**config.mk**
```make
export PLATFORM = asap7
export DESIGN_NAME = keypad_scanner_flat
export DESIGN_NICKNAME = d
export VERILOG_FILES = /design/src/rtl/keypad_scanner_if.sv /design/src/rtl/keypad_scanner.sv /design/src/flat_wrapper.sv
export SDC_FILE = /design/constraint.sdc
export NUM_CORES = 1
export LEC_CHECK = 0
export BUFFER_PORTS_ARGS = -buffer_cell BUFx2_ASAP7_75t_R
export CAP_MARGIN = 20
export CELL_PAD_IN_SITES_DETAIL_PLACEMENT = 1
export CELL_PAD_IN_SITES_GLOBAL_PLACEMENT = 1
export CORE_MARGIN = 2
export CORE_UTILIZATION = 45
export CORNER = WC
export DETAILED_ROUTE_END_ITERATION = 8
export GPL_ROUTABILITY_DRIVEN = 0
export MAX_ROUTING_LAYER = M5
export PLACE_DENSITY_LB_ADDON = 0.1
export SLEW_MARGIN = 20
export SYNTH_ARGS = -nofsm -noshare
export SYNTH_HDL_FRONTEND = slang
export SYNTH_SLANG_ARGS = --single-unit
export TNS_END_PERCENT = 5
```
**constraint.sdc**
```tcl
# times in ps, capacitances in fF
create_clock -name clk -period 675 [get_ports clk]
set_clock_uncertainty 20 [all_clocks]
set_input_delay 33.75 -clock clk [delete_from_list [all_inputs] [get_ports clk]]
set_output_delay 33.75 -clock clk [all_outputs]
set_load 2 [all_outputs]
```
**src/rtl/keypad_scanner_if.sv**
```systemverilog
// Keypad scanner signal bundle: keypad matrix pins plus the key event/value outputs.
// Latency: none (wires only).
// Backpressure: none; key_event is a level the consumer samples at will.
interface keypad_scanner_if;
    logic       scan_en;
    logic [3:0] col_in;
    logic [3:0] row_out;
    logic       key_event;
    logic [3:0] key_value;
    logic       key_press;

    // Scanner side: drives rows and key outputs, reads columns and enable.
    modport master (
        input  scan_en,
        input  col_in,
        output row_out,
        output key_event,
        output key_value,
        output key_press
    );

    // Consumer/keypad side: the mirror image of the scanner.
    modport slave (
        output scan_en,
        output col_in,
        input  row_out,
        input  key_event,
        input  key_value,
        input  key_press
    );
endinterface

```
**src/rtl/keypad_scanner.sv**
```systemverilog
// 4x4 active-low keypad scanner with press/release debounce; KEYPAD_PHONE_MAP_EN selects telephone key codes.
// Latency: 2 sync clocks + up to 4*SCAN_DIV scan clocks + DEBOUNCE_CNT clocks from stable press to key_event.
// Backpressure: none; key_event is held from debounced press to debounced release, scan_en=0 forces idle.
module keypad_scanner #(
    parameter int SCAN_DIV     = 1000,
    parameter int DEBOUNCE_CNT = 20000
) (
    input  logic             clk,
    input  logic             rst,
    keypad_scanner_if.master kp
);
    localparam int MAXP = (SCAN_DIV > DEBOUNCE_CNT) ? SCAN_DIV : DEBOUNCE_CNT;
    localparam int CW   = $clog2(MAXP);
    localparam logic [CW-1:0] DIV_LAST = CW'(SCAN_DIV - 1);
    localparam logic [CW-1:0] DB_LAST  = CW'(DEBOUNCE_CNT - 1);
    // The PRESSED clock that first saw the column high is already the first of
    // the stable-high run, so RELEASE needs one clock fewer of its own.
    localparam logic [CW-1:0] REL_LAST = CW'(DEBOUNCE_CNT - 2);

    typedef enum logic [1:0] {SCAN, DEBOUNCE, PRESSED, RELEASE} state_t;

    state_t        state;
    logic [3:0]    cs_meta;
    logic [3:0]    cs;
    logic [CW-1:0] cnt;
    logic [CW-1:0] cnt_inc;
    logic [1:0]    row;
    logic [1:0]    row_nxt;
    logic [1:0]    lat_col;
    logic [3:0]    row_drv_q;
    logic          key_event_q;
    logic [3:0]    key_value_q;
    logic          key_press_q;

    // Lowest-index low column wins when several keys share the scanned row.
    function automatic logic [1:0] first_low(input logic [3:0] v);
        logic [1:0] idx;
        idx = 2'd3;
        for (int i = 3; i >= 0; i--) begin
            if (!v[i]) idx = 2'(i);
        end
        return idx;
    endfunction

    function automatic logic [3:0] row_drv(input logic [1:0] r);
        return ~(4'b0001 << r);
    endfunction

    function automatic logic [3:0] key_map(input logic [1:0] r, input logic [1:0] c);
`ifdef KEYPAD_PHONE_MAP_EN
        logic [3:0] code;
        case ({r, c})
            4'd0:    code = 4'h1;
            4'd1:    code = 4'h2;
            4'd2:    code = 4'h3;
            4'd3:    code = 4'hA;
            4'd4:    code = 4'h4;
            4'd5:    code = 4'h5;
            4'd6:    code = 4'h6;
            4'd7:    code = 4'hB;
            4'd8:    code = 4'h7;
            4'd9:    code = 4'h8;
            4'd10:   code = 4'h9;
            4'd11:   code = 4'hC;
            4'd12:   code = 4'hE;
            4'd13:   code = 4'h0;
            4'd14:   code = 4'hF;
            default: code = 4'hD;
        endcase
        return code;
`else
        return {r, c};
`endif
    endfunction

    assign cnt_inc = (cnt == {CW{1'b1}}) ? cnt : cnt + 1'b1;
    assign row_nxt = row + 2'd1;

    // Two-flop synchroniser for the asynchronous column inputs; idle level is all-high.
    always_ff @(posedge clk or negedge rst) begin
        if (!rst) begin
            cs_meta <= 4'hF;
            cs      <= 4'hF;
        end else begin
            cs_meta <= kp.col_in;
            cs      <= cs_meta;
        end
    end

    // Scan/debounce FSM with registered row drive and key outputs.
    always_ff @(posedge clk or negedge rst) begin
        if (!rst) begin
            state       <= SCAN;
            cnt         <= '0;
            row         <= 2'd0;
            lat_col     <= 2'd0;
            row_drv_q   <= 4'b1110;
            key_event_q <= 1'b0;
            key_value_q <= 4'd0;
            key_press_q <= 1'b0;
        end else begin
            key_press_q <= 1'b0;
            if (!kp.scan_en) begin
                state       <= SCAN;
                cnt         <= '0;
                row         <= 2'd0;
                row_drv_q   <= 4'b1110;
                key_event_q <= 1'b0;
            end else begin
                case (state)
                    SCAN: begin
                        if (cnt == DIV_LAST) begin
                            cnt <= '0;
                            if (cs != 4'hF) begin
                                lat_col <= first_low(cs);
                                state   <= DEBOUNCE;
                            end else begin
                                row       <= row_nxt;
                                row_drv_q <= row_drv(row_nxt);
                            end
                        end else begin
                            cnt <= cnt_inc;
                        end
                    end
                    DEBOUNCE: begin
                        if (cs[lat_col]) begin
                            state     <= SCAN;
                            cnt       <= '0;
                            row       <= row_nxt;
                            row_drv_q <= row_drv(row_nxt);
                        end else if (cnt == DB_LAST) begin
                            state       <= PRESSED;
                            cnt         <= '0;
                            key_event_q <= 1'b1;
                            key_value_q <= key_map(row, lat_col);
                            key_press_q <= 1'b1;
                        end else begin
                            cnt <= cnt_inc;
                        end
                    end
                    PRESSED: begin
                        if (cs[lat_col]) begin
                            state <= RELEASE;
                            cnt   <= '0;
                        end
                    end
                    RELEASE: begin
                        if (!cs[lat_col]) begin
                            state <= PRESSED;
                            cnt   <= '0;
                        end else if (cnt == REL_LAST) begin
                            state       <= SCAN;
                            cnt         <= '0;
                            key_event_q <= 1'b0;
                            row         <= row_nxt;
                            row_drv_q   <= row_drv(row_nxt);
                        end else begin
                            cnt <= cnt_inc;
                        end
                    end
                    default: state <= SCAN;
                endcase
            end
        end
    end

    assign kp.row_out   = row_drv_q;
    assign kp.key_event = key_event_q;
    assign kp.key_value = key_value_q;
    assign kp.key_press = key_press_q;
endmodule

```
**src/flat_wrapper.sv**
```systemverilog
// flat-port wrapper written by rule: the top's interface ports become plain ports
module keypad_scanner_flat 
#(
    parameter int SCAN_DIV     = 1000,
    parameter int DEBOUNCE_CNT = 20000
)
  (clk, rst, kp_scan_en, kp_col_in, kp_row_out, kp_key_event, kp_key_value, kp_key_press);
  keypad_scanner_if kp_i ();
  input  logic clk;
  input  logic rst;
  input wire logic [$bits(kp_i.scan_en)-1:0] kp_scan_en;
  input wire logic [$bits(kp_i.col_in)-1:0] kp_col_in;
  output wire logic [$bits(kp_i.row_out)-1:0] kp_row_out;
  output wire logic [$bits(kp_i.key_event)-1:0] kp_key_event;
  output wire logic [$bits(kp_i.key_value)-1:0] kp_key_value;
  output wire logic [$bits(kp_i.key_press)-1:0] kp_key_press;
  assign kp_i.scan_en = kp_scan_en;
  assign kp_i.col_in = kp_col_in;
  assign kp_row_out = kp_i.row_out;
  assign kp_key_event = kp_i.key_event;
  assign kp_key_value = kp_i.key_value;
  assign kp_key_press = kp_i.key_press;
  keypad_scanner #(.SCAN_DIV(SCAN_DIV), .DEBOUNCE_CNT(DEBOUNCE_CNT)) u_core (.clk(clk), .rst(rst), .kp(kp_i));
endmodule
```
# [Yosys cells after proc, flatten, opt, wreduce, memory -nomap -nowiden]
# Index checks and enable logic that the tools add are counted.
[word_totals] regBits=39 latch_bits=0 ramBits=0 rom_bits=0 input_bits=7 out_inout_bits=10 word_cells=90 mem_count=0
[op_classes] addsub=2 mul=0 n_div=0 n_lt_le_gt_ge=1 eq_ne=21 shifts=1 muxes=47 n_bitwise=2 reduce_logical=6
[ops] operator="2-to-1 mux 15 bit" count=8
[ops] operator="case mux 15 bit (4 select lines)" count=1
[ops] operator="== test 15 bit (second input constant)" count=3
[ops] operator="2-to-1 mux 2 bit" count=16
[ops] operator="2-to-1 mux 4 bit" count=6
[ops] operator="!= test 3 x 2 -> 1 bit (second input constant)" count=7
[ops] operator="adder 15 x 1 -> 15 bit (second input constant)" count=1
[ops] operator="== test 15 x 10 -> 1 bit (second input constant)" count=1
[ops] operator="case mux 4 bit (3 select lines)" count=1
[ops] operator="2-to-1 mux 1 bit" count=11
[ops] operator="AND reduction 5 bit" count=2
[ops] operator="!= test 4 bit (second input constant)" count=2
[ops] operator="case mux 2 bit (4 select lines)" count=1
[ops] operator="AND reduction 4 bit" count=2
[ops] operator="!= test 3 bit (second input constant)" count=2
[ops] operator="case mux 2 bit (3 select lines)" count=1
[ops] operator="AND reduction 6 bit" count=1
[ops] operator="== test 2 bit (second input constant)" count=2
[ops] operator="!= test 4 x 1 -> 1 bit (second input constant)" count=1
[ops] operator="!= test 4 x 2 -> 1 bit (second input constant)" count=1
[ops] operator="NOT 4 bit" count=1
[ops] operator="left shift 1 x 2 -> 4 bit (first input constant)" count=1
[ops] operator="< comparator 2 x 3 -> 1 bit (second input constant)" count=1
[ops] operator="!= test 3 x 1 -> 1 bit (second input constant)" count=1
[ops] operator="6 further kinds" count=6

# [Logic depth before layout (Yosys ltp)]
# Gate-level depths: netlist of run 1.
[logic_depth] depth_word=7 mapped_depth=9 mapped_depth_nobuf=6

# [Worst setup path before layout of run 1]
# OpenSTA, ideal clock, no wires.
[synth_timing] path_type="reg-to-reg" startpoint="reg u_core.lat_col[0]" endpoint="reg u_core.cnt[12]" setup_ps=32.4 arrival_ps=462.8 t_required_ps=622.6 slack_ps=159.8 path_stages_with_launch=10 n_path_buf=3 synth_period_minus_slack_ps=515.2 cell_sequence="DFFASRHQNx1 > INVx1 > AOI211x1 > OR3x1 > BUFx2 > OA21x2 > NAND2x1 > BUFx6f > OA211x2 > BUFx6f"
[synth_between] elab_chain_cells=5 elab_cells_between_ends=7 classes_between="eq/ne (1); mux (6)"
[synth_lines] item="start, declared" line_no="keypad_scanner.sv:29" source="logic [1:0] lat_col;"
[synth_lines] item="start signal, assigned" line_no="keypad_scanner.sv:115" source="lat_col <= first_low(cs);"
[synth_lines] item="binary-select mux 1 bit (select 2 bit) (*)" line_no="keypad_scanner.sv:126, keypad_scanner.sv:142, keypad_scanner.sv:148"
[synth_lines] item="2-to-1 mux 1 bit (implied by the code) (*)" line_no="keypad_scanner.sv:126, keypad_scanner.sv:142, keypad_scanner.sv:148"
[synth_lines] item="2-to-1 mux 15 bit, on equally long branches" line_no="keypad_scanner.sv:148, keypad_scanner.sv:126"
[synth_lines] item="case mux 15 bit (4 select lines)" line_no="keypad_scanner.sv:110" source="case (state)"
[synth_lines] item="2-to-1 mux 15 bit" line_no="keypad_scanner.sv:103" source="if (!kp.scan_en) begin"
[synth_lines] item="end signal, assigned" line_no="keypad_scanner.sv:122" source="cnt <= cnt_inc;"
[synth_lines] item="end signal, assigned" line_no="keypad_scanner.sv:138" source="cnt <= cnt_inc;"
[synth_lines] item="end signal, assigned" line_no="keypad_scanner.sv:158" source="cnt <= cnt_inc;"
[synth_lines] item="end, declared" line_no="keypad_scanner.sv:25" source="logic [CW-1:0] cnt;"
# Every way passes the cells marked *; elsewhere a longest branch is shown, timed or not. The select of a mux whose other input is x is not followed.
# A chain may end at the register's enable or synchronous reset.

# [Final worst setup path of run 1]
[layout_timing] startpoint="reg u_core.lat_col[0]" endpoint="reg u_core.cnt[0]"
# Same word-level chain as after synthesis.

==> results of run 1 <==
==> cells by family (layout without fill, tap and decap cells) <==
group | after synthesis | count (layout)
simple gates | 93 | 93
compound gates | 52 | 52
buf+inv | 51 | 77
flops | 39 | 39
xor+xnor | 2 | 2
other cells | 1 | 39
==> power breakdown <==
group / internal [mW] / switching (mW) / total (mW)
registers: 0.0481 / 0.00765 / 0.0558
logic: 0.0204 / 0.0251 / 0.0457
clock network: 0.00809 / 0.0179 / 0.0260
==> layout make-up <==
| cell class | instances | area, um2 |
|---|---|---|
| clock inverters | 2 | 0.146 |
| tie cells | 39 | 1.71 |
| multi-input cells | 147 | 15.2 |
| flip-flops and latches | 39 | 14.8 |
| clock buffers | 6 | 0.437 |
| fillers | 517 | 33.2 |
| well taps | 62 | 1.81 |
| inverters | 32 | 1.40 |
| repair buffers | 37 | 2.70 |
==> what timing repair did <==
action,4_1_cts,5_1_grt
setup buffers,0,0
hold buffers,20,0
hold endpoints to repair,31,0
==> per-layer routing <==
layer | share of wire | routed length, um | vias up | global-route usage
M7 | 0 | 0 | - | -
M1 | - | - | 903 | -
M4 | 0.074 | 49 | 18 | 0.0177
M5 | 0.021 | 14 | 0 | 0.0133
M6 | 0 | 0 | 0 | -
M2 | 0.43 | 283 | 1320 | 0.123
M3 | 0.48 | 316 | 103 | 0.101
==> through the flow <==
| step | instances | hold slack [ps] | util | instance area (um2) |
|---|---|---|---|---|
| 6_report | 364 | 7.66 | 0.535 | 38.2 |
| 5_1_grt | 364 | 6.98 | 0.535 | 38.2 |
| 4_1_cts | 364 | 8.52 | 0.535 | 38.2 |
| 3_5_place_dp | 336 | 20.7 | 0.507 | 36.2 |
| 3_3_place_gp | 336 | 20.6 | 0.507 | 36.2 |
| 2_1_floorplan | 276 | -29.1 | - | 34.9 |
==> registers in the layout, summed over array words and instances (netlist names) <==
name,cells
u_core.lat_col,2
u_core.state,2
u_core.cs,4
u_core.kp.row_out,4
u_core.kp.key_press,1
u_core.kp.key_value,4
u_core.row,2
u_core.cnt,15
u_core.kp.key_event,1
u_core.cs_meta,4
==> path summary, 6_finish.rpt <==
| check | cells past startpoint | end | startpoint | slack [ps] |
|---|---|---|---|---|
| max | 6 | u_core.cnt[0]$_DFFE_PN0P_ | u_core.lat_col[0]$_DFFE_PN0P_ | 122 |
| min | 4 | u_core.kp.row_out[0]$_DFFE_PN0P_ | rst | 8 |
| max reg2reg | 6 | u_core.cnt[0]$_DFFE_PN0P_ | u_core.lat_col[0]$_DFFE_PN0P_ | 122 |
| min reg2reg | 1 | u_core.cs[1]$_DFF_PN1_ | u_core.cs_meta[1]$_DFF_PN1_ | 47 |
| max in group asynchronous | 4 | u_core.cs[1]$_DFF_PN1_ | rst | 521 |
| min in group clk | 4 | u_core.row[0]$_DFFE_PN0P_ | kp_scan_en | 21 |
==> cell usage after synthesis (all sizes together) <==
cell type / instances / area [um2]
INV: 32 / 1.40
OR2: 5 / 0.437
OA21: 11 / 1.12
AND2: 11 / 0.962
AO32: 2 / 0.233
XOR2: 2 / 0.321
AOI22: 2 / 0.292
AOI211: 3 / 0.525
NAND2: 20 / 1.75
AND4: 6 / 0.612
OR5: 4 / 0.496
OA211: 11 / 1.28
AOI221: 2 / 0.408
AND3: 9 / 0.787
AND5: 3 / 0.350
AO21: 11 / 0.977
NOR3: 3 / 0.481
OR4: 9 / 0.919
BUF: 19 / 1.76
DFFASRHQN: 39 / 14.8
TIEHI: 1 / 0.0437
OR3: 13 / 1.14
NOR2: 9 / 0.787
OAI21: 4 / 0.467
NAND3: 1 / 0.160
AOI21: 4 / 0.467
AO22: 2 / 0.262
==> critical path: stages (launching register included) <==
cell	delay, ps
DFFASRHQNx1	109
INVx1	47
AOI211x1	71
OR3x1	98
OA21x2	53
NAND2x1	66
OA211x2	61
==> flow_metrics.py, run 1 <==
metrics = {
    "detailed_routing": {
        "first_iter_violations": 76,
        "wl_um": 664,
        "drtPass1Iterations": 4,
        "drc": 0,
        "drt-vias-per-instance": 6.44,
        "vias": 2344,
        "routedWlPerCell_um": 1.82,
        "final_antenna_net_count": 0,
    },
    "power": {
        "leakagePower_nw": 358,
        "power_mw": 0.128,
        "powerDensity_mw_per_mm2": 3340,
        "ir_drop_v": 0.00112,
    },
    "run_status": {
        "status": "finished, final reports clean",
    },
    "synth": {
        "syn_area_per_cell_um2": 0.140,
        "synthXorXnorAreaFrac": 0.00965,
        "yosysUniqueCellTypes": 32,
        "yosys.area_share.simple": 0.267,
        "ys_ff_latch": 39,
        "synth_warnings": 1,
        "yosysSeqAreaShare": 0.445,
        "synth_compound_area_frac": 0.182,
        "synthAdderAreaFrac": 0,
        "synth_comb_area_leader": "simple AND/OR/NAND/NOR gates",
        "synth_area_um2": 33.2,
        "syn_inst": 238,
    },
    "timing": {
        "rsz0062_at_grt": "false",
        "worst_slack_ps": 122,
        "relSlewSlack": 0.482,
        "slew_viol_final": 0,
        "fmax_ghz": 1.81,
        "fin_crit_sh": 0.819,
        "worst_pin_slew_ps": 166,
        "min_period_ps": 553,
        "hold_violations": 0,
        "fin_setup_tns_ps": 0,
        "setup_viol": 0,
    },
    "final_layout": {
        "mostFrequentLayoutCells": "BUFx2 (43), DFFASRHQNx1 (39), TIEHIx1 (39)",
        "area_delta_synth_final_pct": 15.0,
        "drive_gt1_frac": 0.291,
        "nets": 308,
        "layout_commonest_cell": "BUFx2",
        "num_antenna_cells": 0,
    },
    "global_routing": {
        "groute.usage.overall": 0.0682,
        "grt_pass1_wl_um": 1110,
        "overflow": 0,
        "grt_max_degree": 24,
        "grt_pass1_vias": 2221,
    },
    "clock_network": {
        "cts_root_buffer": "BUFx2",
        "cts_sinks": 39,
        "htreeDepth": 2,
        "cts_resized": 0,
        "cts_tree": "built",
        "cts_buffers": 5,
        "clkTransAtPathRegs_ps": 60,
        "clk_latency_ps": 81,
        "clockBufferDepth": 2,
    },
    "floorplan": {
        "die_x_um": 12.6,
        "rows": 31,
        "core_um2": 71.4,
        "die_height_um": 12.6,
        "start_util": 0.465,
        "pin_count": 17,
        "dieArea_um2": 159,
    },
    "critical_path": {
        "cp.required_ps": 708,
        "critPathArrivalTime_ps": 586,
        "cp-end-kind": "flop",
        "crit_type": "reg -> reg",
        "crit_fanout": 12,
        "start_kind": "flop",
    },
    "place": {
        "dpl_worst_slack_ps": 134,
        "port_buffers": 16,
        "dp_hpwl_um": 487,
    },
    "worst_hold_path": {
        "hold_class": "in -> async",
    },
    "job": {
        "cap_violations": 0,
    },
}
(Power assumes the default switching activity.)
==> run 2, diff against run 1 <==
- CORE_UTILIZATION: 45 -> 44
- clock period: 675 -> 450 ps (I/O delays scaled with it)
==> run 2 against run 1 <==
  * The flow now finishes with violations (negative hold slack, negative setup slack)
  * First-iteration DRC count increased by 14%
  * Sequential power up 44%
  * Register-to-register slack worse by 170 ps
  * Total power up 66%
  * Clock power increased by 61%
  * Via count grew 15%
  * Global-route usage rose by 0.90 points
  * Flip-flop and latch count is the same
  * Combinational power grew 94%
  * Routed wire length up 16%
  * Setup slack worse by 170 ps
  * Non-clock buffer count increased by 74
  * Largest cell class unchanged
  * Largest power group is now combinational cells
  * Highest routed layer unchanged
==> flow_metrics.py, run 2 (synthesized netlist as in run 1, its figures left out) <==
metrics = {
    "detailed_routing": {
        "drc": 0,
        "vias": 2685,
        "first_iter_violations": 87,
        "drtPass1Iterations": 2,
        "final_antenna_net_count": 0,
        "routedWlPerCell_um": 1.76,
        "wl_um": 772,
        "drt-vias-per-instance": 6.13,
    },
    "critical_path": {
        "reg2reg_from": "u_core.cnt[3]$_DFFE_PN0P_",
        "cp-end-kind": "flop",
        "crit_fanout": 8,
        "cp.required_ps": 485,
        "reg2regPathDepth": 8,
        "critPathMaxStageDelay_ps": 121,
        "r2r_slack_ps": -44,
        "r2r_end": "u_core.kp.row_out[0]$_DFFE_PN0P_",
        "critical-path-slowest-cell": "DFFASRHQNx1",
        "critPathArrivalTime_ps": 529,
        "start_kind": "flop",
        "crit_type": "reg -> reg",
        "path_cells": "BUFx3 -> NAND3x1 -> OR5x1 -> BUFx3 -> OAI21x1 -> OA211x2 -> OA211x2 -> AO21x1",
    },
    "clock_network": {
        "cts_buffers": 5,
        "cts_root_buffer": "BUFx2",
        "clkTransAtPathRegs_ps": 62,
        "cts_tree": "built",
        "clockBufferDepth": 2,
        "cts_sinks": 39,
        "htreeDepth": 2,
        "clk_latency_ps": 84,
    },
    "timing": {
        "min_period_ps": 494,
        "setup_viol": 29,
        "fin_crit_sh": 1.10,
        "relSlewSlack": 0.616,
        "slew_viol_final": 0,
        "hold_violations": 3,
        "worst_pin_slew_ps": 123,
        "rsz0062_at_grt": "true",
        "worst_slack_ps": -44.1,
        "fmax_ghz": 2.02,
        "holdWs_ps": -0.142,
    },
    "global_routing": {
        "grt_pass1_wl_um": 1270,
        "overflow": 0,
        "grt_pass1_vias": 2600,
        "grt_max_degree": 17,
        "groute.usage.overall": 0.0772,
    },
    "floorplan": {
        "die_height_um": 12.7,
        "rows": 31,
        "core_um2": 71.9,
        "pin_count": 17,
        "die_x_um": 12.7,
        "start_util": 0.462,
        "dieArea_um2": 161,
    },
    "power": {
        "powerDensity_mw_per_mm2": 4750,
        "power_switching_mw": 0.0839,
        "pwr-share-seq": 0.381,
        "p_int_mw": 0.127,
        "leakagePower_nw": 508,
        "p_sw_frac": 0.397,
        "power_mw": 0.211,
        "ir_drop_v": 0.00162,
        "clkPwrFrac": 0.199,
        "p_comb_frac": 0.420,
    },
    "final_layout": {
        "largest_reg_flops": 15,
        "drive_gt1_frac": 0.449,
        "nets": 382,
        "largest-register": "u_core.cnt",
        "layout_commonest_cell": "BUFx2",
        "area_delta_synth_final_pct": 33.6,
        "fillers": 591,
        "num_antenna_cells": 0,
        "stdcell_count": 438,
        "mostFrequentLayoutCells": "BUFx2 (91), DFFASRHQNx1 (39), TIEHIx1 (39)",
    },
    "place": {
        "port_buffers": 16,
        "dpl.cell_count": 400,
        "dp_hpwl_um": 591,
    },
    "job": {
        "cap_violations": 0,
    },
    "run_status": {
        "violations": "negative hold slack, negative setup slack",
        "status": "finished with violations",
    },
    "worst_hold_path": {
        "hold_class": "in -> async",
    },
}
-- run 2: cell type report --
cell class | count | area [um2] | area share
Multi-Input combinational cell | 147 | 15.4 | 0.347
Sequential cell | 39 | 14.8 | 0.333
Timing Repair Buffer | 111 | 8.57 | 0.193
Tap cell | 62 | 1.81 | 0.0407
Tie cell | 39 | 1.71 | 0.0384
Inverter | 32 | 1.44 | 0.0325
Clock buffer | 5 | 0.365 | 0.00821
Clock inverter | 3 | 0.292 | 0.00657
-- run 2: metal layers --
metal	GRT usage	vias up	routed length [um]
M2	0.135	1495	301
M4	0.0183	14	79
M7	-	-	0
M3	0.120	125	379
M6	-	0	0
M1	-	1051	-
M5	0.0128	0	11
-- run 2: power groups by stage --
stage	Combinational, mW	Sequential, mW	Clock, mW
final	0.0887	0.0804	0.0419
after global routing	0.0933	0.0811	0.0448
after CTS	0.0886	0.0805	0.0429
after detailed placement	0.0831	0.0824	0
after global placement	0.0818	0.0821	0
after floorplan	0.0633	0.0820	0
-- run 2: worst max-delay path by stage --
stage                                    startpoint                          endpoint  depth (start not counted)
after global routing      u_core.cnt[3]$_DFFE_PN0P_  u_core.kp.row_out[0]$_DFFE_PN0P_                          8
after CTS                 u_core.cnt[3]$_DFFE_PN0P_  u_core.kp.row_out[0]$_DFFE_PN0P_                          8
after detailed placement  u_core.cnt[3]$_DFFE_PN0P_         u_core.cnt[3]$_DFFE_PN0P_                          7
after global placement    u_core.cnt[3]$_DFFE_PN0P_        u_core.cnt[12]$_DFFE_PN0P_                          5
final                     u_core.cnt[3]$_DFFE_PN0P_  u_core.kp.row_out[0]$_DFFE_PN0P_                          8
after floorplan           u_core.cnt[7]$_DFFE_PN0P_         u_core.cnt[3]$_DFFE_PN0P_                          7
-- run 2: per-stage QoR --
stage	utilization	worst slack (ps)	setup TNS, ps	cell area [um2]	hold WS (ps)
after global routing	0.618	-54.9	-1061	44.4	1.95
after detailed placement	0.572	-34.7	-664	41.1	9.43
after floorplan	-	-51.2	-582	34.9	-40.3
final	0.618	-44.1	-733	44.4	-0.142
after global placement	0.572	-29.5	-492	41.1	9.29
after CTS	0.613	-41.6	-663	44.1	1.05
-- run 2: critical path, delay by kind of cell, from the launching register on --
kind	cells	cell delay [ps]
simple gates	2	97
buf+inv	2	81
flops	1	121
compound gates	4	146
-- run 2: timing repair --
action	4_1_cts	5_1_grt
hold buffers	21	0
setup buffers	6	3
cloned	0	0
gates resized for setup	10	6
setup endpoints to repair	30	30
hold endpoints to repair	36	0
pin swaps	18	14
